**src/rtl/regfile_wb_arbiter.sv**
```systemverilog
// rtl/regfile_wb_arbiter.sv - round-robin write-back arbiter for the register file write port
module wb_fifo #(
    parameter int D_WIDTH = 32,
    parameter int A_WIDTH = 5,
    parameter int DEPTH   = 2
) (
    input  logic               clk,
    input  logic               rst_n,
    input  logic               push_valid,
    output logic               push_ready,
    input  logic [A_WIDTH-1:0] push_rd,
    input  logic [D_WIDTH-1:0] push_data,
    input  logic               pop,
    output logic               nonempty,
    output logic [A_WIDTH-1:0] head_rd,
    output logic [D_WIDTH-1:0] head_data,
    input  logic [A_WIDTH-1:0] q_addr,
    output logic               q_hit
);
    localparam int PW = $clog2(DEPTH);

    logic [A_WIDTH-1:0] rd_mem   [DEPTH];
    logic [D_WIDTH-1:0] data_mem [DEPTH];
    logic [PW:0]        wptr;
    logic [PW:0]        rptr;
    logic [PW:0]        count;
    logic               full;
    logic               push_ok;
    logic [PW-1:0]      off;

    assign count      = wptr - rptr;
    assign full       = count[PW];
    assign nonempty   = (count != '0);
    assign push_ready = !full && rst_n;
    // x0 writes complete the handshake but are dropped here
    assign push_ok    = push_valid && push_ready && (push_rd != '0);
    assign head_rd    = rd_mem[rptr[PW-1:0]];
    assign head_data  = data_mem[rptr[PW-1:0]];

    always_ff @(posedge clk) begin
        if (!rst_n) begin
            wptr <= '0;
            rptr <= '0;
        end else begin
            if (push_ok) wptr <= wptr + 1'b1;
            if (pop)     rptr <= rptr + 1'b1;
        end
    end

    always_ff @(posedge clk) begin
        if (push_ok) begin
            rd_mem[wptr[PW-1:0]]   <= push_rd;
            data_mem[wptr[PW-1:0]] <= push_data;
        end
    end

    // a slot is live when its distance from the read pointer is below the fill count
    always_comb begin
        q_hit = 1'b0;
        off   = '0;
        for (int i = 0; i < DEPTH; i++) begin
            off = PW'(i) - rptr[PW-1:0];
            if (({1'b0, off} < count) && (rd_mem[i] == q_addr)) q_hit = 1'b1;
        end
    end
endmodule

module regfile_wb_arbiter #(
    parameter int D_WIDTH = 32,
    parameter int A_WIDTH = 5,
    parameter int DEPTH   = 2
) (
    input  logic               clk,
    input  logic               rst_n,
    input  logic               alu_valid,
    output logic               alu_ready,
    input  logic [A_WIDTH-1:0] alu_rd,
    input  logic [D_WIDTH-1:0] alu_data,
    input  logic               ld_valid,
    output logic               ld_ready,
    input  logic [A_WIDTH-1:0] ld_rd,
    input  logic [D_WIDTH-1:0] ld_data,
    output logic               we,
    output logic [A_WIDTH-1:0] wa,
    output logic [D_WIDTH-1:0] wd,
    input  logic [A_WIDTH-1:0] q_addr,
    output logic               q_pending
);
    typedef enum logic {GRANT_ALU = 1'b0, GRANT_LD = 1'b1} grant_t;

    grant_t             last_grant;
    logic               alu_ne, ld_ne;
    logic               alu_hit, ld_hit;
    logic               grant_alu, grant_ld;
    logic [A_WIDTH-1:0] alu_head_rd, ld_head_rd;
    logic [D_WIDTH-1:0] alu_head_data, ld_head_data;

    wb_fifo #(.D_WIDTH(D_WIDTH), .A_WIDTH(A_WIDTH), .DEPTH(DEPTH)) u_alu_fifo (
        .clk(clk), .rst_n(rst_n),
        .push_valid(alu_valid), .push_ready(alu_ready),
        .push_rd(alu_rd), .push_data(alu_data),
        .pop(grant_alu), .nonempty(alu_ne),
        .head_rd(alu_head_rd), .head_data(alu_head_data),
        .q_addr(q_addr), .q_hit(alu_hit)
    );

    wb_fifo #(.D_WIDTH(D_WIDTH), .A_WIDTH(A_WIDTH), .DEPTH(DEPTH)) u_ld_fifo (
        .clk(clk), .rst_n(rst_n),
        .push_valid(ld_valid), .push_ready(ld_ready),
        .push_rd(ld_rd), .push_data(ld_data),
        .pop(grant_ld), .nonempty(ld_ne),
        .head_rd(ld_head_rd), .head_data(ld_head_data),
        .q_addr(q_addr), .q_hit(ld_hit)
    );

    // on a tie the source not served last time wins
    assign grant_alu = alu_ne && (!ld_ne || (last_grant == GRANT_LD));
    assign grant_ld  = ld_ne && !grant_alu;

    always_ff @(posedge clk) begin
        if (!rst_n) begin
            we         <= 1'b0;
            wa         <= '0;
            wd         <= '0;
            last_grant <= GRANT_LD;
        end else if (grant_alu) begin
            we         <= 1'b1;
            wa         <= alu_head_rd;
            wd         <= alu_head_data;
            last_grant <= GRANT_ALU;
        end else if (grant_ld) begin
            we         <= 1'b1;
            wa         <= ld_head_rd;
            wd         <= ld_head_data;
            last_grant <= GRANT_LD;
        end else begin
            we         <= 1'b0;
        end
    end

    assign q_pending = (q_addr != '0) && (alu_hit || ld_hit || (we && (wa == q_addr)));
endmodule

```
**config.mk**
```make
export PLATFORM = asap7
export DESIGN_NAME = regfile_wb_arbiter
export DESIGN_NICKNAME = d
export VERILOG_FILES = /design/src/rtl/regfile_wb_arbiter.sv
export SDC_FILE = /design/constraint.sdc
export NUM_CORES = 1
export LEC_CHECK = 0
export BUFFER_PORTS_ARGS = -buffer_cell BUFx3_ASAP7_75t_R
export CAP_MARGIN = 20
export CORE_MARGIN = 2.5
export CORE_UTILIZATION = 64
export CORNER = BC
export DETAILED_ROUTE_END_ITERATION = 8
export PLACE_DENSITY = 0.88
export SLEW_MARGIN = 20
export SYNTH_ARGS = -nofsm -noshare
export SYNTH_HDL_FRONTEND = slang
export SYNTH_SLANG_ARGS = --single-unit
```
**constraint.sdc**
```tcl
# times in ps, capacitances in fF
create_clock -name clk -period 345 [get_ports clk]
set_clock_uncertainty 15 [all_clocks]
set_input_delay 51.75 -clock clk [delete_from_list [all_inputs] [get_ports clk]]
set_output_delay 51.75 -clock clk [all_outputs]
set_load 2 [all_outputs]
```
**asap7_excerpts/config.mk**
```make
# Excerpt of asap7/config.mk
# The design's config.mk overrides what is set with ?=.
export DONT_USE_CELLS          = *x1p*_ASAP7* *xp*_ASAP7*
export DONT_USE_CELLS          += SDF* ICG*
export PLACE_DENSITY ?= 0.60
export MIN_ROUTING_LAYER       ?= M2
export MIN_CLK_ROUTING_LAYER   ?= M4
export MAX_ROUTING_LAYER       ?= M7
```
**asap7_excerpts/tech.lef**
```lef
# Excerpt of asap7/lef/asap7_tech_1x_201209.lef
LAYER M1
  TYPE ROUTING ;
  DIRECTION VERTICAL ;
  PITCH 0.036 ;
  WIDTH 0.018 ;
END M1
LAYER M2
  TYPE ROUTING ;
  DIRECTION HORIZONTAL ;
  WIDTH 0.018 ;
  PITCH 0.045 0.036 ;
END M2
LAYER M3
  TYPE ROUTING ;
  DIRECTION VERTICAL ;
  PITCH 0.036 ;
  WIDTH 0.018 ;
END M3
LAYER M4
  TYPE ROUTING ;
  DIRECTION HORIZONTAL ;
  PITCH 0.048 ;
  WIDTH 0.024 ;
END M4
LAYER M5
  TYPE ROUTING ;
  DIRECTION VERTICAL ;
  PITCH 0.048 ;
  WIDTH 0.024 ;
END M5
LAYER M6
  TYPE ROUTING ;
  DIRECTION HORIZONTAL ;
  PITCH 0.064 ;
  WIDTH 0.032 ;
END M6
LAYER M7
  TYPE ROUTING ;
  DIRECTION VERTICAL ;
  PITCH 0.064 ;
  WIDTH 0.032 ;
  TYPE ROUTING ;
  DIRECTION VERTICAL ;
END M7
# Excerpt of asap7/lef/asap7sc7p5t_28_R_1x_220121a.lef
SITE asap7sc7p5t
  CLASS CORE ;
  SIZE 0.054 BY 0.270 ;
END asap7sc7p5t
```
**asap7_excerpts/setRC.tcl**
```tcl
# Excerpt of asap7/setRC.tcl
# Resistance in kohm and capacitance in fF, per um of wire. Final timing uses extracted values instead.
set_layer_rc -layer M2 -resistance 4.62311E-02 -capacitance 1.84542E-01
set_layer_rc -layer M3 -resistance 3.63251E-02 -capacitance 1.53955E-01
set_layer_rc -layer M4 -resistance 2.03083E-02 -capacitance 1.89434E-01
set_layer_rc -layer M5 -resistance 1.93005E-02 -capacitance 1.71593E-01
set_layer_rc -layer M6 -resistance 1.18619E-02 -capacitance 1.76146E-01
set_layer_rc -layer M7 -resistance 1.25311E-02 -capacitance 1.47030E-01
set_wire_rc -signal -resistance 3.23151E-02 -capacitance 1.73323E-01
set_wire_rc -clock -resistance 5.13971E-02 -capacitance 1.44549E-01
```
**asap7_excerpts/cells.lib**
```liberty
/* Excerpt of the cell library that the flow read, with its values unchanged. It holds, for a
   selection of cell families, the type with the most total area after synthesis of the first run.
   It also covers part of the worst setup path after layout of the first run. Delay tables are given
   for some arcs of that path, cut to the rows and columns near its slews and loads. Of an arc's
   conditions, only those that set its delay on the path are kept. All files have the units and
   conditions of the first. Other cells, attributes and tables are omitted. */
/* asap7/lib/NLDM/asap7sc7p5t_AO_RVT_FF_nldm_211120.lib.gz */
library (asap7sc7p5t_AO_RVT_FF_nldm_211120) {
  delay_model : table_lookup;
  capacitive_load_unit (1,ff);
  leakage_power_unit : "1pW";
  time_unit : "1ps";
  voltage_unit : "1V";
  nom_temperature : 0;
  nom_voltage : 0.77;
  operating_conditions (PVT_0P77V_0C) {
    process : 1;
    temperature : 0;
    voltage : 0.77;
  }
  cell (AO21x1_ASAP7_75t_R) {
    area : 0.08748;
    leakage_power () {
      value : 82.0151;
    }
    pin (Y) {
      direction : output;
      function : "(A1 * A2) + (B)";
    }
    pin (A1) {
      direction : input;
      capacitance : 0.620008;
    }
    pin (A2) {
      direction : input;
      capacitance : 0.634173;
    }
    pin (B) {
      direction : input;
      capacitance : 0.634463;
    }
  }
}
/* asap7/lib/NLDM/asap7sc7p5t_OA_RVT_FF_nldm_211120.lib.gz */
library (asap7sc7p5t_OA_RVT_FF_nldm_211120) {
  lu_table_template (delay_template_7x7_x1) {
    variable_1 : input_net_transition;
    variable_2 : total_output_net_capacitance;
  }
  cell (OA21x2_ASAP7_75t_R) {
    area : 0.10206;
    leakage_power () {
      value : 118.393;
    }
    pin (Y) {
      direction : output;
      function : "(A1 * B) + (A2 * B)";
      timing () {
        related_pin : "A1";
        timing_sense : positive_unate;
        timing_type : combinational;
        cell_rise (delay_template_7x7_x1) {
          index_1 ("10, 20, 40");
          index_2 ("1.44, 2.88, 5.76");
          values ( \
            "17.2546, 19.8084, 24.1784", \
            "20.0816, 22.6091, 26.9702", \
            "24.225, 26.8158, 31.2289" \
          );
        }
      }
    }
    pin (A1) {
      direction : input;
      capacitance : 0.618357;
    }
    pin (A2) {
      direction : input;
      capacitance : 0.64849;
    }
    pin (B) {
      direction : input;
      capacitance : 0.636321;
    }
  }
}
/* asap7/lib/NLDM/asap7sc7p5t_SIMPLE_RVT_FF_nldm_211120.lib.gz */
library (asap7sc7p5t_SIMPLE_RVT_FF_nldm_250407) {
  lu_table_template (delay_template_7x7) {
    variable_1 : input_net_transition;
    variable_2 : total_output_net_capacitance;
  }
  cell (AND2x6_ASAP7_75t_R) {
    area : 0.17496;
    pin (Y) {
      direction : output;
      function : "(A * B)";
      timing () {
        related_pin : "A";
        timing_sense : positive_unate;
        timing_type : combinational;
        cell_fall (delay_template_7x7) {
          index_1 ("5, 10, 20");
          index_2 ("23.04, 46.08, 92.16");
          values ( \
            "26.0958, 35.4427, 53.5653", \
            "27.825, 37.1741, 55.2958", \
            "31.2531, 40.6099, 58.741" \
          );
        }
      }
    }
    pin (A) {
      direction : input;
      capacitance : 1.12803;
    }
    pin (B) {
      direction : input;
      capacitance : 1.08689;
    }
  }
  cell (XNOR2x2_ASAP7_75t_R) {
    area : 0.16038;
    pin (Y) {
      direction : output;
      function : "(A * B) + (!A * !B)";
      timing () {
        related_pin : "A";
        timing_sense : negative_unate;
        timing_type : combinational;
        when : "!B";
        cell_fall (delay_template_7x7) {
          index_1 ("10, 20, 40");
          index_2 ("1.44, 2.88");
          values ( \
            "25.8455, 28.4222", \
            "28.2334, 30.7988", \
            "31.4746, 34.0404" \
          );
        }
      }
    }
    pin (A) {
      direction : input;
      capacitance : 1.08224;
    }
    pin (B) {
      direction : input;
      capacitance : 1.01434;
    }
  }
}
/* asap7/lib/NLDM/asap7sc7p5t_SEQ_RVT_FF_nldm_220123.lib */
library (asap7sc7p5t_SEQ_RVT_FF_nldm_220123) {
  lu_table_template (delay_template_7x7) {
    variable_1 : input_net_transition;
    variable_2 : total_output_net_capacitance;
  }
  cell (DFFHQNx1_ASAP7_75t_R) {
    area : 0.2916;
    leakage_power () {
      value : 150.698;
    }
    pin (QN) {
      direction : output;
      function : "IQN";
      timing () {
        related_pin : "CLK";
        timing_sense : non_unate;
        timing_type : rising_edge;
        cell_rise (delay_template_7x7) {
          index_1 ("10, 20");
          index_2 ("2.88, 5.76");
          values ( \
            "44.0722, 53.2093", \
            "46.6707, 55.7888" \
          );
        }
      }
    }
    pin (CLK) {
      direction : input;
      capacitance : 0.52201;
    }
    pin (D) {
      direction : input;
      capacitance : 0.62135;
    }
    ff (IQN,IQNN) {
      clocked_on : "CLK";
      next_state : "!D";
    }
  }
}
```
# Word-level counts from Yosys, hierarchy flattened
# Memory sizes are Yosys's and may differ from the RTL's. A register that Yosys moved wholly into a read port is not among the register bits.
# Index checks and enable logic that the tools add are counted.
[op_classes]
magnitude_cmp = 4
reduce_logical = 27
n_eq_ne = 5
n_mux = 24
add_sub_neg = 10
[op_table]
columns = ["operator", "n"]
rows = [
  ["$mux W32", 2],
  ["$eq A5 B5 Y1", 5],
  ["$mux W1", 20],
  ["$reduce_bool A5 Y1", 3],
  ["$logic_and A1 B1 Y1", 14],
  ["$mux W5", 2],
  ["$add A2 B1 Y2 const B", 4],
  ["$lt A1 B2 Y1", 4],
  ["$reduce_bool A2 Y1", 3],
  ["$logic_not A1 Y1", 4],
  ["$sub A1 B1 Y1 const A", 4],
  ["$sub A2 B2 Y2", 2],
  ["$logic_or A1 B1 Y1", 3],
]
[word_totals]
ram_bits = 148
input_bits = 83
out_inout_bits = 41
elab_cells = 82
n_memories = 4
regBits = 47
[memory_table]
columns = ["name", "depth", "width", "rd", "rd_clocked_by_memory_dff", "wr", "line", "source"]
rows = [
  ["u_alu_fifo.data_mem", 2, 32, 1, 1, 1, "23", "logic [D_WIDTH-1:0] data_mem [DEPTH];"],
  ["u_ld_fifo.data_mem", 2, 32, 1, 1, 1, "23", ""],
  ["u_alu_fifo.rd_mem", 2, 5, 3, 1, 1, "22", "logic [A_WIDTH-1:0] rd_mem [DEPTH];"],
  ["u_ld_fifo.rd_mem", 2, 5, 3, 1, 1, "22", ""],
]

# Longest topological paths before layout
# Gate-level depths: netlist of the first run.
[depth]
word_depth = 9
ltp_mapped = 8
mapped_depth_nobuf = 5

# Cells and area by module
# A second synthesis of the first run with hierarchy kept.
[hier_totals]
hier_cells = 1130
area_unflattened_um2 = 141.936
[modules_own_cells]
columns = ["mod", "seq_area_each_um2", "n_inst", "area_per_inst_um2", "cells_per_inst"]
rows = [
  ["wb_fifo at u_alu_fifo", 23.036, 1, 55.856, 450],
  ["wb_fifo at u_ld_fifo", 23.036, 1, 55.739, 452],
  ["regfile_wb_arbiter", 11.372, 1, 30.341, 228],
]

# Least setup slack after synthesis of the first run
# OpenSTA, ideal clock, no wires.
[synth_path]
kind = "flip-flop to output port"
start = "reg u_ld_fifo.rptr[1]"
end = "out q_pending"
required_ps = 278.2
path_buffers = 1
slack_ps = 102.0
path_stages_with_launch = 7
arrival_ps = 176.3
cell_sequence = "DFFHQNx1 > XNOR2x2 > AND2x2 > BUFx2 > OR4x1 > OAI22x1 > OA21x2"
[synth_via]
elab_chain_cells = 8
word_cells_on_any_way = 10
classes_between = "1 x add/sub; 2 x order compare; 2 x mux; 5 x reduce/logical"
[synth_rtl]
columns = ["element", "line", "source"]
rows = [
  ["start, declared", "25", "logic [PW:0] rptr;"],
  ["start signal, assigned", "46", "if (pop) rptr <= rptr + 1'b1;"],
  ["$sub A2 B2 Y2 *", "31", "assign count = wptr - rptr;"],
  ["$lt A1 B2 Y1", "63", "if (({1'b0, off} < count) && (rd_mem[i] == q_addr)) q_hit = 1'b1;"],
  ["$logic_and A1 B1 Y1", "63", ""],
  ["$mux W1", "63", ""],
  ["$mux W1 *", "63", ""],
  ["$logic_or A1 B1 Y1 * (2 in series)", "141", "assign q_pending = (q_addr != '0) && (alu_hit || ld_hit || (we && (wa == q_addr)));"],
  ["$logic_and A1 B1 Y1 *", "141", ""],
  ["end, declared", "87", "output logic q_pending"],
]
# Mark *: on every way between the ends. The rest lies on a longest branch, timed or not.

# Final worst setup path of the first run
[layout_path]
start = "reg u_alu_fifo.wptr[1]"
end = "out q_pending"
[layout_via]
elab_chain_cells = 8
word_cells_on_any_way = 10
classes_between = "1 x add/sub; 2 x order compare; 2 x mux; 5 x reduce/logical"
[layout_rtl]
columns = ["element", "line", "source"]
rows = [
  ["start, declared", "24", "logic [PW:0] wptr;"],
  ["start signal, assigned", "45", "if (push_ok) wptr <= wptr + 1'b1;"],
  ["$sub A2 B2 Y2 *", "31", ""],
  ["$lt A1 B2 Y1", "63", ""],
  ["$logic_and A1 B1 Y1", "63", ""],
  ["$mux W1", "63", ""],
  ["$mux W1 *", "63", ""],
  ["$logic_or A1 B1 Y1 * (2 in series)", "141", ""],
  ["$logic_and A1 B1 Y1 *", "141", ""],
]
# Marks and branches as above.

# The excerpt's cells in the synthesized netlist of the first run
[synth_cell_usage]
columns = ["cell", "n", "area_um2"]
rows = [
  ["DFFHQNx1", 197, 57.445],
  ["OA21x2", 119, 12.145],
  ["AO21x1", 130, 11.372],
  ["XNOR2x2", 17, 2.726],
  ["types not in the excerpt (27)", 665, 54.996],
  ["total", 1128, 138.685],
]

# Slew, load and delay along the final worst setup path of the first run
# With extracted wires. A load is pins plus wire; the timer also models wire resistance, so a delay can differ from the table's value at that load.
[layout_launch]
kind = "flip-flop to output port"
launch_clock_arrival_ps = 62.4
[layout_path_arcs]
columns = ["cell", "pins", "edge_in_out", "input_wire_delay_ps", "input_transition_ps", "fanout", "load_fF", "arc_delay_ps", "t_out_ps"]
rows = [
  ["DFFHQNx1", "CLK->QN", "rise->rise", 0.0, 13.4, 3, 4.22, 48.9, 111.3],
  ["XNOR2x2", "A->Y", "rise->fall", 0.5, 34.6, 3, 2.64, 32.6, 144.5],
  ["AND2x6", "A->Y", "fall->fall", 0.2, 12.1, 59, 44.96, 29.3, 174.0],
  ["OR4x1", "B->Y", "fall->fall", 9.1, 55.7, 1, 1.94, 37.5, 220.6],
  ["OAI22x1", "B1->Y", "fall->rise", 0.6, 17.7, 1, 0.68, 11.7, 232.9],
  ["OA21x2", "A1->Y", "rise->rise", 0.0, 15.1, 1, 0.97, 17.8, 250.8],
  ["BUFx3", "A->Y", "rise->rise", 0.1, 7.3, 1, 3.04, 14.0, 264.8],
]
[layout_path_end]
arrival_ps = 265.3
required_ps = 278.2
slack_ps = 13.0

==> results of run 1 <==
==> worst reg2reg max path: cells and delay by family (launching register included) <==
family / cells / stage delay (ps)
buffers and inverters: 2 / 53
AND/OR/NAND/NOR: 1 / 59
flip-flops: 1 / 44
AO/OA/AOI/OAI: 3 / 108
==> synth_stat cells <==
master	number	area, µm²
OA21x2_ASAP7_75t_R	119	12.15
XNOR2x2_ASAP7_75t_R	17	2.726
INVx1_ASAP7_75t_R	192	8.398
AND4x1_ASAP7_75t_R	4	0.4082
AO21x1_ASAP7_75t_R	130	11.37
OR5x1_ASAP7_75t_R	1	0.1166
AOI21x1_ASAP7_75t_R	2	0.2333
AND2x2_ASAP7_75t_R	43	3.762
OA211x2_ASAP7_75t_R	40	4.666
OAI22x1_ASAP7_75t_R	2	0.2916
BUFx6f_ASAP7_75t_R	14	2.041
BUFx2_ASAP7_75t_R	72	5.249
DFFHQNx1_ASAP7_75t_R	197	57.45
XNOR2x1_ASAP7_75t_R	1	0.1750
NAND2x2_ASAP7_75t_R	2	0.2916
XOR2x2_ASAP7_75t_R	11	1.764
OAI21x1_ASAP7_75t_R	1	0.1166
NOR2x1_ASAP7_75t_R	38	3.324
OR4x1_ASAP7_75t_R	5	0.5103
NAND2x1_ASAP7_75t_R	78	6.823
AO21x2_ASAP7_75t_R	20	2.041
OA222x2_ASAP7_75t_R	1	0.1750
OR3x1_ASAP7_75t_R	5	0.4374
NOR2x2_ASAP7_75t_R	1	0.1458
AO22x1_ASAP7_75t_R	2	0.2624
BUFx3_ASAP7_75t_R	4	0.3499
AO221x1_ASAP7_75t_R	37	5.395
AND2x4_ASAP7_75t_R	1	0.1458
AND3x1_ASAP7_75t_R	83	7.261
XOR2x1_ASAP7_75t_R	2	0.3499
OR2x2_ASAP7_75t_R	3	0.2624
==> metal layers <==
metal	vias to the layer above	track usage, %	routed length (µm)
M5	2	2.391	95
M4	89	3.211	406
M3	767	16.94	1350
M1	4056	-	-
M2	5335	22.21	1148
M7	-	0	0
M6	0	0	4
==> through the flow <==
step           hold WS (ps)  utilization [%]
2_1_floorplan         28.95                -
3_3_place_gp          29.80            70.15
3_5_place_dp          29.86            70.15
4_1_cts               4.108            76.92
5_1_grt               2.251            76.93
6_report              4.203            76.93
==> where the power goes <==
| group | internal, mW | switching, mW | total (mW) |
|---|---|---|---|
| combinational | 1.34 | 1.06 | 2.41 |
| clock | 0.439 | 0.328 | 0.767 |
| sequential | 1.63 | 0.275 | 1.91 |
==> logic make-up after synthesis <==
| kind of cell | after synthesis | share of synthesized area [%] |
|---|---|---|
| AO/OA/AOI/OAI | 354 | 26.46 |
| buffers and inverters | 282 | 11.56 |
| AND/OR/NAND/NOR | 264 | 16.94 |
| flip-flops | 197 | 41.42 |
| XOR/XNOR | 31 | 3.616 |
==> placed cells by master, fill, tap and decap left out, drive strengths merged <==
master,Yosys,final
DFFHQN,197,197
AOI21,2,2
OR2,3,3
NOR2,39,39
AND3,83,83
OAI22,2,2
CKINVDC,0,1
OA211,40,40
OA222,1,1
NAND2,80,80
INV,192,197
AO21,150,150
BUF,90,278
OA21,119,119
XNOR2,18,18
AO221,37,37
OR5,1,1
XOR2,13,13
AND4,4,4
AO22,2,2
AND2,44,44
OR3,5,5
OR4,5,5
OAI21,1,1
==> cell type report <==
cell class	count	area, µm²	area share (%)
multi-input cells	649	65.25	40.50
flip-flops and latches	197	57.47	35.67
repair buffers	254	20.88	12.96
inverters	192	8.398	5.213
clock buffers	24	5.220	3.240
well taps	106	3.091	1.919
clock inverters	6	0.8019	0.4977
==> repair_timing <==
item,CTS,global route
hold endpoints to repair,148,0
resized for setup,0,1
hold buffers,112,0
setup buffers,0,0
setup endpoints to repair,0,1
==> registers in the layout, summed over array words and instances, names as in the netlist, named ones only <==
register and flops:
u_ld_fifo.wptr 2, u_ld_fifo.data_mem 64, u_ld_fifo.rptr 2, wa 5, wd 32, we 1, u_ld_fifo.rd_mem 10, last_grant 1
u_alu_fifo.rd_mem 10, u_alu_fifo.rptr 2, u_alu_fifo.wptr 2, u_alu_fifo.data_mem 64
==> final timing paths <==
path | start | end | depth (start not counted) | slack (ps)
worst min-delay path | ld_data[4] | u_ld_fifo.data_mem[0][4] | 4 | 4
worst min register to register | u_alu_fifo.data_mem[1][22] | u_alu_fifo.data_mem[1][22] | 2 | 31
worst max register to register | u_alu_fifo.wptr[0] | u_alu_fifo.data_mem[0][18] | 6 | 58
worst max-delay path | u_alu_fifo.wptr[1] | q_pending | 6 | 13
==> out/metrics.cfg, run 1 <==
[logic_synthesis]
synth.yosys.seq_area_share_pct = 41.42
syn-num-nets = 1211
ys_types = 31
synth_area_um2 = 138.7
syn_area_per_cell_um2 = 0.1229
synthesis.yosys.warnings = 1
ys_ff_latch = 197
synth_cells = 1128

[critical_path]
worst_setup_path_end_kind = output pin
worst-path-buf-inv = 1
timing.critical_path.max_delay_family = simple AND/OR/NAND/NOR gates
critical-path-slowest-cell = DFFHQNx1_ASAP7_75t_R
critical_path_peak_fanout = 59
largest_stage_delay_on_the_critical_path_ps = 49
path_class = reg2out
critical_path_required_ps = 278
timing.critical_path.from_type = flip-flop
arrival_time_of_data_at_the_critical_path_endpoint_ps = 265
cp_cell_sequence = XNOR2x2 > AND2x6 > OR4x1 > OAI22x1 > OA21x2 > BUFx3

[floorplan]
fp.dieW_um = 19.72
start_util_pct = 66.23
num_io_pins = 124
floorplan.core_area_um2 = 209.4
num_rows = 53
die-area_um2 = 388.9
die_h_um = 19.72

[cts]
cts_max_path_buffers = 2
worstSkewPairLatency_ps = 65
tritoncts = done
cts_sinks = 197
inserted_clock_buffers = 17
ctsRootBufferMaster = BUFx4_ASAP7_75t_R
cts-htree-levels = 4
clkSlewWorstSetupHoldPaths_ps = 16

[sta]
postLayoutSetupSlackWorst_ps = 12.95
rsz0062_at_grt = no
tightest_slew_ps = 130.8
report.final.hold_viol_count = 0
setup_total_negative_slack_ps = 0
max_clk_rate_mhz = 3012
part_of_the_cycle_the_worst_path_needs_pct = 96.25
final-setup-viol-count = 0
slew_headroom_pct = 59.13
period_minus_slack_ps = 332.0
timing_max_transition_violations_final = 0

[grt]
gr_util_all_layers_pct = 9.161
grt-ovfl-total = 0
first_global_vias = 9235
grt_start_max_net_pins = 75
grt_pass1_wl_mm = 4.674

[layout]
drive_gt1_share_pct = 41.23
syn2layout_area_growth_pct = 16.17
layout.filler_cells = 1009
layout.cell_area.non_filler_um2 = 161.1
nNetsFinal = 1394
antenna_cells_inserted = 0
filler_free_cell_count_of_the_finished_design = 1428

[detailed_routing]
drcViolationCount = 0
number_of_optimization_iterations_in_the_first_detailed_route_pass = 6
wl_per_cell_um = 2.105
drt-vias-per-instance = 7.177
via_count = 10250
drt_first_iter_violations = 352
wl_mm = 3.006
ant_nets = 0

[pwr]
leakage_nw = 98.40
power_per_cell_area_mw_per_mm2 = 31530
fin_total_pwr_mw = 5.080
worst_ir_drop_vdd_mv = 10.43

[hold_path]
hold_path_class = in2reg

[status]
status = finished, final reports clean

[placed_design]
place.port_buffers = 123
place_congestion = 0.5419
dp.final_hpwl_mm = 2.014
dpl.cell_count = 1286
dp_worst_setup_slack_ps = 63.79
post_dp_cell_area_um2 = 146.9

[flow_run]
cap_violations = 0

No activity file was read; power rests on OpenSTA's default activity.
==> inputs of run 2 (changes only) <==
--- a/config.mk
+++ b/config.mk
@@ -7,7 +7,7 @@
 export LEC_CHECK = 0
 export BUFFER_PORTS_ARGS = -buffer_cell BUFx3_ASAP7_75t_R
 export CAP_MARGIN = 20
-export CORE_MARGIN = 2.5
+export CORE_MARGIN = 0.75
 export CORE_UTILIZATION = 64
 export CORNER = BC
 export DETAILED_ROUTE_END_ITERATION = 8
==> out/metrics.cfg, run 2 (synthesis results as in run 1) <==
[status]
status = finished, final reports clean

[critical_path]
critical_path_required_ps = 278  ; about the same
cp_cell_sequence = XNOR2x2 > AND2x4 > OR4x1 > OAI22x1 > OA21x2 > BUFx3
critical_path_peak_fanout = 52  ; -12%
worst-path-buf-inv = 1  ; unchanged
path_class = reg2out
arrival_time_of_data_at_the_critical_path_endpoint_ps = 256  ; -9 ps
r2r_slack_ps = 64  ; +6 ps
timing.critical_path.max_delay_family = simple AND/OR/NAND/NOR gates
critical-path-slowest-cell = DFFHQNx1_ASAP7_75t_R
timing.critical_path.from_type = flip-flop
largest_stage_delay_on_the_critical_path_ps = 49  ; about the same
worst_setup_path_end_kind = output pin

[grt]
first_global_vias = 9373  ; +1.5%
gr_util_all_layers_pct = 12.85  ; +3.7 points
grt_start_max_net_pins = 53  ; -29%
grt_pass1_wl_mm = 4.416  ; -5.5%
grt-ovfl-total = 0  ; unchanged

[detailed_routing]
via_count = 10340  ; +0.86%
ant_nets = 0  ; unchanged
wl_m2_mm = 1.060  ; -7.7%
m4_wirelength_um = 375  ; -7.6%
drt-vias-per-instance = 7.214  ; +0.51%
drt_first_iter_violations = 377  ; +7.1%
wl_per_cell_um = 1.939  ; -7.9%
drcViolationCount = 0  ; unchanged
m3RoutedLength_mm = 1.272  ; -5.8%
number_of_optimization_iterations_in_the_first_detailed_route_pass = 6  ; unchanged
wl_mm = 2.778  ; -7.6%

[floorplan]
num_rows = 54  ; +1.9%
fp.dieW_um = 16.22  ; -18%
start_util_pct = 64.76  ; -1.5 points
die_h_um = 16.22  ; -18%
floorplan.core_area_um2 = 214.2  ; +2.3%
num_io_pins = 124  ; unchanged
die-area_um2 = 263.1  ; -32%

[sta]
slew_headroom_pct = 64.83  ; +5.7 points
final-setup-viol-count = 0  ; unchanged
period_minus_slack_ps = 323.0  ; -9.040 ps
setup_total_negative_slack_ps = 0  ; unchanged
tightest_slew_ps = 112.6  ; -18.22 ps
max_clk_rate_mhz = 3096  ; +2.8%
report.final.hold_viol_count = 0  ; unchanged
rsz0062_at_grt = no
part_of_the_cycle_the_worst_path_needs_pct = 93.62  ; -2.6 points
timing_max_transition_violations_final = 0  ; unchanged

[pwr]
fin_total_pwr_mw = 5.035  ; -0.90%
power_per_cell_area_mw_per_mm2 = 31320  ; -0.68%
worst_ir_drop_vdd_mv = 8.437  ; -19%
leakage_nw = 98.00  ; -0.41%

[cts]
inserted_clock_buffers = 17  ; unchanged
tritoncts = done
cts-htree-levels = 4  ; unchanged
cts-resized-gates = 0  ; unchanged
cts-hold-fix-buffers = 113  ; +0.89%
cts_max_path_buffers = 2  ; unchanged
clkSlewWorstSetupHoldPaths_ps = 15  ; about the same
ctsRootBufferMaster = BUFx4_ASAP7_75t_R
cts_sinks = 197  ; unchanged
cts.repair_timing.setup_buffer_count = 0  ; unchanged
worstSkewPairLatency_ps = 67  ; about the same

[layout]
antenna_cells_inserted = 0  ; unchanged
syn2layout_area_growth_pct = 15.92
nNetsFinal = 1396  ; +0.14%
mostFrequentLayoutCell = DFFHQNx1_ASAP7_75t_R
layout.filler_cells = 1091  ; +8.1%
commonest_cells_after_routing_fill_and_taps_aside = DFFHQNx1_ASAP7_75t_R, INVx1_ASAP7_75t_R, BUFx3_ASAP7_75t_R
drive_gt1_share_pct = 41.36  ; +0.13 points
layout.area.seq_um2 = 57.47  ; unchanged
multi_input_comb_area_um2 = 65.22  ; about the same

[placed_design]
place_congestion = 0.5545  ; +2.3%
place.port_buffers = 123  ; unchanged
dp.final_hpwl_mm = 1.835  ; -8.9%

[flow_run]
cap_violations = 0  ; unchanged

[hold_path]
hold_path_class = in2reg

==> run 2: area by class of cell <==
class / count / area share (%)
multi-input combinational: 649 / 40.57
sequential: 197 / 35.75
timing repair buffer: 256 / 13.05
inverter: 192 / 5.224
clock buffer: 24 / 3.020
tap: 108 / 1.959
clock inverter: 7 / 0.4263
==> run 2: power by group <==
group	switching [mW]	total, mW	internal [mW]
Sequential	0.281	1.91	1.63
Combinational	1.05	2.38	1.34
Clock	0.331	0.738	0.407
==> run 2: metal layers <==
| metal | up-vias | GRT usage (%) | part of all wire [%] |
|---|---|---|---|
| M7 | - | 0 | 0 |
| M6 | 0 | 0 | 0 |
| M5 | 0 | 2.853 | 2.5 |
| M4 | 103 | 3.434 | 13 |
| M3 | 800 | 23.99 | 46 |
| M2 | 5373 | 32.78 | 38 |
| M1 | 4061 | - | - |
==> run 2: metrics by stage <==
stage                     area, µm²  cells  hold slack [ps]  util [%]  setup slack (ps)
final                         160.8   1433            1.963     75.07             21.99
after floorplan               138.7   1128            28.95         -             102.0
after detailed placement      147.0   1289            29.75     68.63             49.00
after global routing          160.8   1433            1.349     75.07             9.423
after CTS                     160.8   1433            2.997     75.07             10.85
after global placement        147.0   1289            29.84     68.63             50.98
==> run 2: worst paths after layout <==
path	startpoint	endpoint	depth (start not counted)
worst max-delay path	u_alu_fifo.wptr[1]	q_pending	6
worst min-delay path	ld_data[25]	u_ld_fifo.data_mem[0][25]	4
worst max register to register	u_alu_fifo.wptr[1]	u_alu_fifo.data_mem[0][30]	6
worst min register to register	u_alu_fifo.data_mem[1][26]	u_alu_fifo.data_mem[1][26]	2
==> run 2: worst min-delay path: cells and delay by family <==
family	cells	cell delay (ps)
compound gates	1	12
buf+inv	2	22
simple gates	1	10
==> inputs of run 3 (changes only) <==
--- a/config.mk
+++ b/config.mk
@@ -8,10 +8,10 @@
 export BUFFER_PORTS_ARGS = -buffer_cell BUFx3_ASAP7_75t_R
 export CAP_MARGIN = 20
 export CORE_MARGIN = 0.75
-export CORE_UTILIZATION = 64
+export CORE_UTILIZATION = 59
 export CORNER = BC
 export DETAILED_ROUTE_END_ITERATION = 8
-export PLACE_DENSITY = 0.88
+export PLACE_DENSITY = 0.82
 export SLEW_MARGIN = 20
 export SYNTH_ARGS = -nofsm -noshare
 export SYNTH_HDL_FRONTEND = slang
==> constraint.sdc (replaced) <==
# times in ps, capacitances in fF
create_clock -name clk -period 305 [get_ports clk]
set_clock_uncertainty 15 [all_clocks]
set_input_delay 45.75 -clock clk [delete_from_list [all_inputs] [get_ports clk]]
set_output_delay 45.75 -clock clk [all_outputs]
set_load 0.5 [all_outputs]
==> out/metrics.cfg, run 3 (synthesis results as in run 1) <==
[cts]
cts_sinks = 197  ; unchanged
ctsRootBufferMaster = BUFx4_ASAP7_75t_R
cts_max_path_buffers = 2  ; unchanged
inserted_clock_buffers = 17  ; unchanged
clkSlewWorstSetupHoldPaths_ps = 14  ; -2 ps
tritoncts = done
worstSkewPairLatency_ps = 64  ; -2 ps
cts-htree-levels = 4  ; unchanged

[placed_design]
dp_worst_setup_slack_ps = 35.37  ; -13.63 ps
dp.final_hpwl_mm = 1.835  ; about the same
post_dp_cell_area_um2 = 147.4  ; +0.28%
dpl.cell_count = 1295  ; +0.47%
place.port_buffers = 123  ; unchanged
place_congestion = 0.5460  ; -1.5%

[detailed_routing]
wl_mm = 2.846  ; +2.4%
drcViolationCount = 0  ; unchanged
ant_nets = 0  ; unchanged
number_of_optimization_iterations_in_the_first_detailed_route_pass = 4  ; -2
drt_first_iter_violations = 336  ; -11%
wl_per_cell_um = 1.913  ; -1.3%
drt-vias-per-instance = 6.972  ; -3.3%
via_count = 10380  ; +0.37%

[layout]
commonest_cells_after_routing_fill_and_taps_aside = DFFHQNx1_ASAP7_75t_R, INVx1_ASAP7_75t_R, BUFx2_ASAP7_75t_R
mostFrequentLayoutCell = DFFHQNx1_ASAP7_75t_R
post-route-util_pct = 71.60  ; -3.5 points
drive_gt1_share_pct = 43.68  ; +2.3 points
nNetsFinal = 1446  ; +3.6%
layout.filler_cells = 1175  ; +7.7%
filler_free_cell_count_of_the_finished_design = 1488  ; +3.8%
layout.cell_area.non_filler_um2 = 165.4  ; +2.9%
syn2layout_area_growth_pct = 19.29
antenna_cells_inserted = 0  ; unchanged

[floorplan]
num_io_pins = 124  ; unchanged
floorplan.core_area_um2 = 231.1  ; +7.9%
die-area_um2 = 283.3  ; +7.7%
num_rows = 56  ; +3.7%
start_util_pct = 60.02  ; -4.7 points
fp.dieW_um = 16.83  ; +3.8%
die_h_um = 16.83  ; +3.8%

[critical_path]
timing.critical_path.from_type = flip-flop
largest_stage_delay_on_the_critical_path_ps = 42  ; -7 ps
worst_setup_path_end_kind = output pin
worst-r2r-cell-count = 6  ; unchanged
critical_path_peak_fanout = 11  ; -79%
arrival_time_of_data_at_the_critical_path_endpoint_ps = 237  ; -19 ps
timing.critical_path.max_delay_family = simple AND/OR/NAND/NOR gates
cp_cell_sequence = XNOR2x2 > AND2x6 > OR4x1 > OAI22x1 > OA21x2 > BUFx3
instance_count_on_the_critical_path = 6  ; unchanged
worst-path-buf-inv = 1  ; unchanged
critical-path-slowest-cell = DFFHQNx1_ASAP7_75t_R
critical_path_required_ps = 244  ; -34 ps
path_class = reg2out

[sta]
part_of_the_cycle_the_worst_path_needs_pct = 97.66
max_clk_rate_mhz = 3357
final-setup-viol-count = 0  ; unchanged
timing.hold.ws_ps = 1.931  ; -0.03201 ps
timing_max_transition_violations_final = 0  ; unchanged
slew_headroom_pct = 62.03  ; -2.8 points
report.final.hold_viol_count = 0  ; unchanged
tightest_slew_ps = 121.5  ; +8.947 ps
postLayoutSetupSlackWorst_ps = 7.136  ; -14.86 ps
period_minus_slack_ps = 297.9
setup_total_negative_slack_ps = 0  ; unchanged

[grt]
grt_pass1_wl_mm = 4.455  ; +0.88%
first_global_vias = 9333  ; -0.43%
grt-ovfl-total = 0  ; unchanged
gr_util_all_layers_pct = 12.07  ; -0.77 points
grt_start_max_net_pins = 47  ; -11%

[pwr]
power_per_cell_area_mw_per_mm2 = 34670  ; +11%
leakage_nw = 102.1  ; +4.2%
worst_ir_drop_vdd_mv = 11.19  ; +33%
fin_total_pwr_mw = 5.735  ; +14%

[status]
status = finished, final reports clean

[hold_path]
hold_path_class = in2reg
holdPathStages = 4  ; unchanged

[flow_run]
cap_violations = 0  ; unchanged

[run 3: report_power, final]
group | internal, mW | switching (mW)
Sequential | 1.85 | 0.300
Clock | 0.462 | 0.374
Combinational | 1.57 | 1.18
[run 3: layout make-up]
cell class	count	area (µm²)	share of cell area [%]
Sequential cell	197	57.49	34.75
Timing Repair Buffer	304	24.79	14.98
Multi-Input combinational cell	651	65.71	39.72
Inverter	192	8.398	5.076
Clock inverter	7	0.8602	0.5200
Clock buffer	25	4.928	2.979
Tap cell	112	3.266	1.974
[run 3: tightest hold or removal path, cell delays in order]
cell	delay (ps)
BUFx2_ASAP7_75t_R	11
BUFx3_ASAP7_75t_R	12
AND3x1_ASAP7_75t_R	11
AO21x1_ASAP7_75t_R	12
[run 3: what timing repair did]
| action | 4_1_cts | 5_1_grt |
|---|---|---|
| gates cloned | 1 | 1 |
| setup endpoints to repair | 1 | 1 |
| hold buffers | 132 | 16 |
| setup buffers | 6 | 6 |
| endpoints found under the hold margin | 151 | 16 |
| gates resized for setup | 2 | 2 |
| pin swaps | 1 | 3 |
[run 3: worst paths after layout]
| check | startpoint | to | slack [ps] |
|---|---|---|---|
| worst min register to register | u_alu_fifo.data_mem[1][28] | u_alu_fifo.data_mem[1][28] | 31 |
| worst min-delay path | alu_data[31] | u_alu_fifo.data_mem[0][31] | 2 |
| worst max register to register | u_alu_fifo.wptr[0] | u_alu_fifo.data_mem[0][25] | 31 |
| worst max-delay path | u_alu_fifo.rptr[1] | q_pending | 7 |
[run 3: per-layer routing]
layer	part of all wire [%]	track usage [%]	wire length [µm]
M5	2.4	2.525	67
M4	12	3.169	337
M2	40	30.91	1135
M7	0	0	0
M3	46	22.58	1305
M6	0	0	0
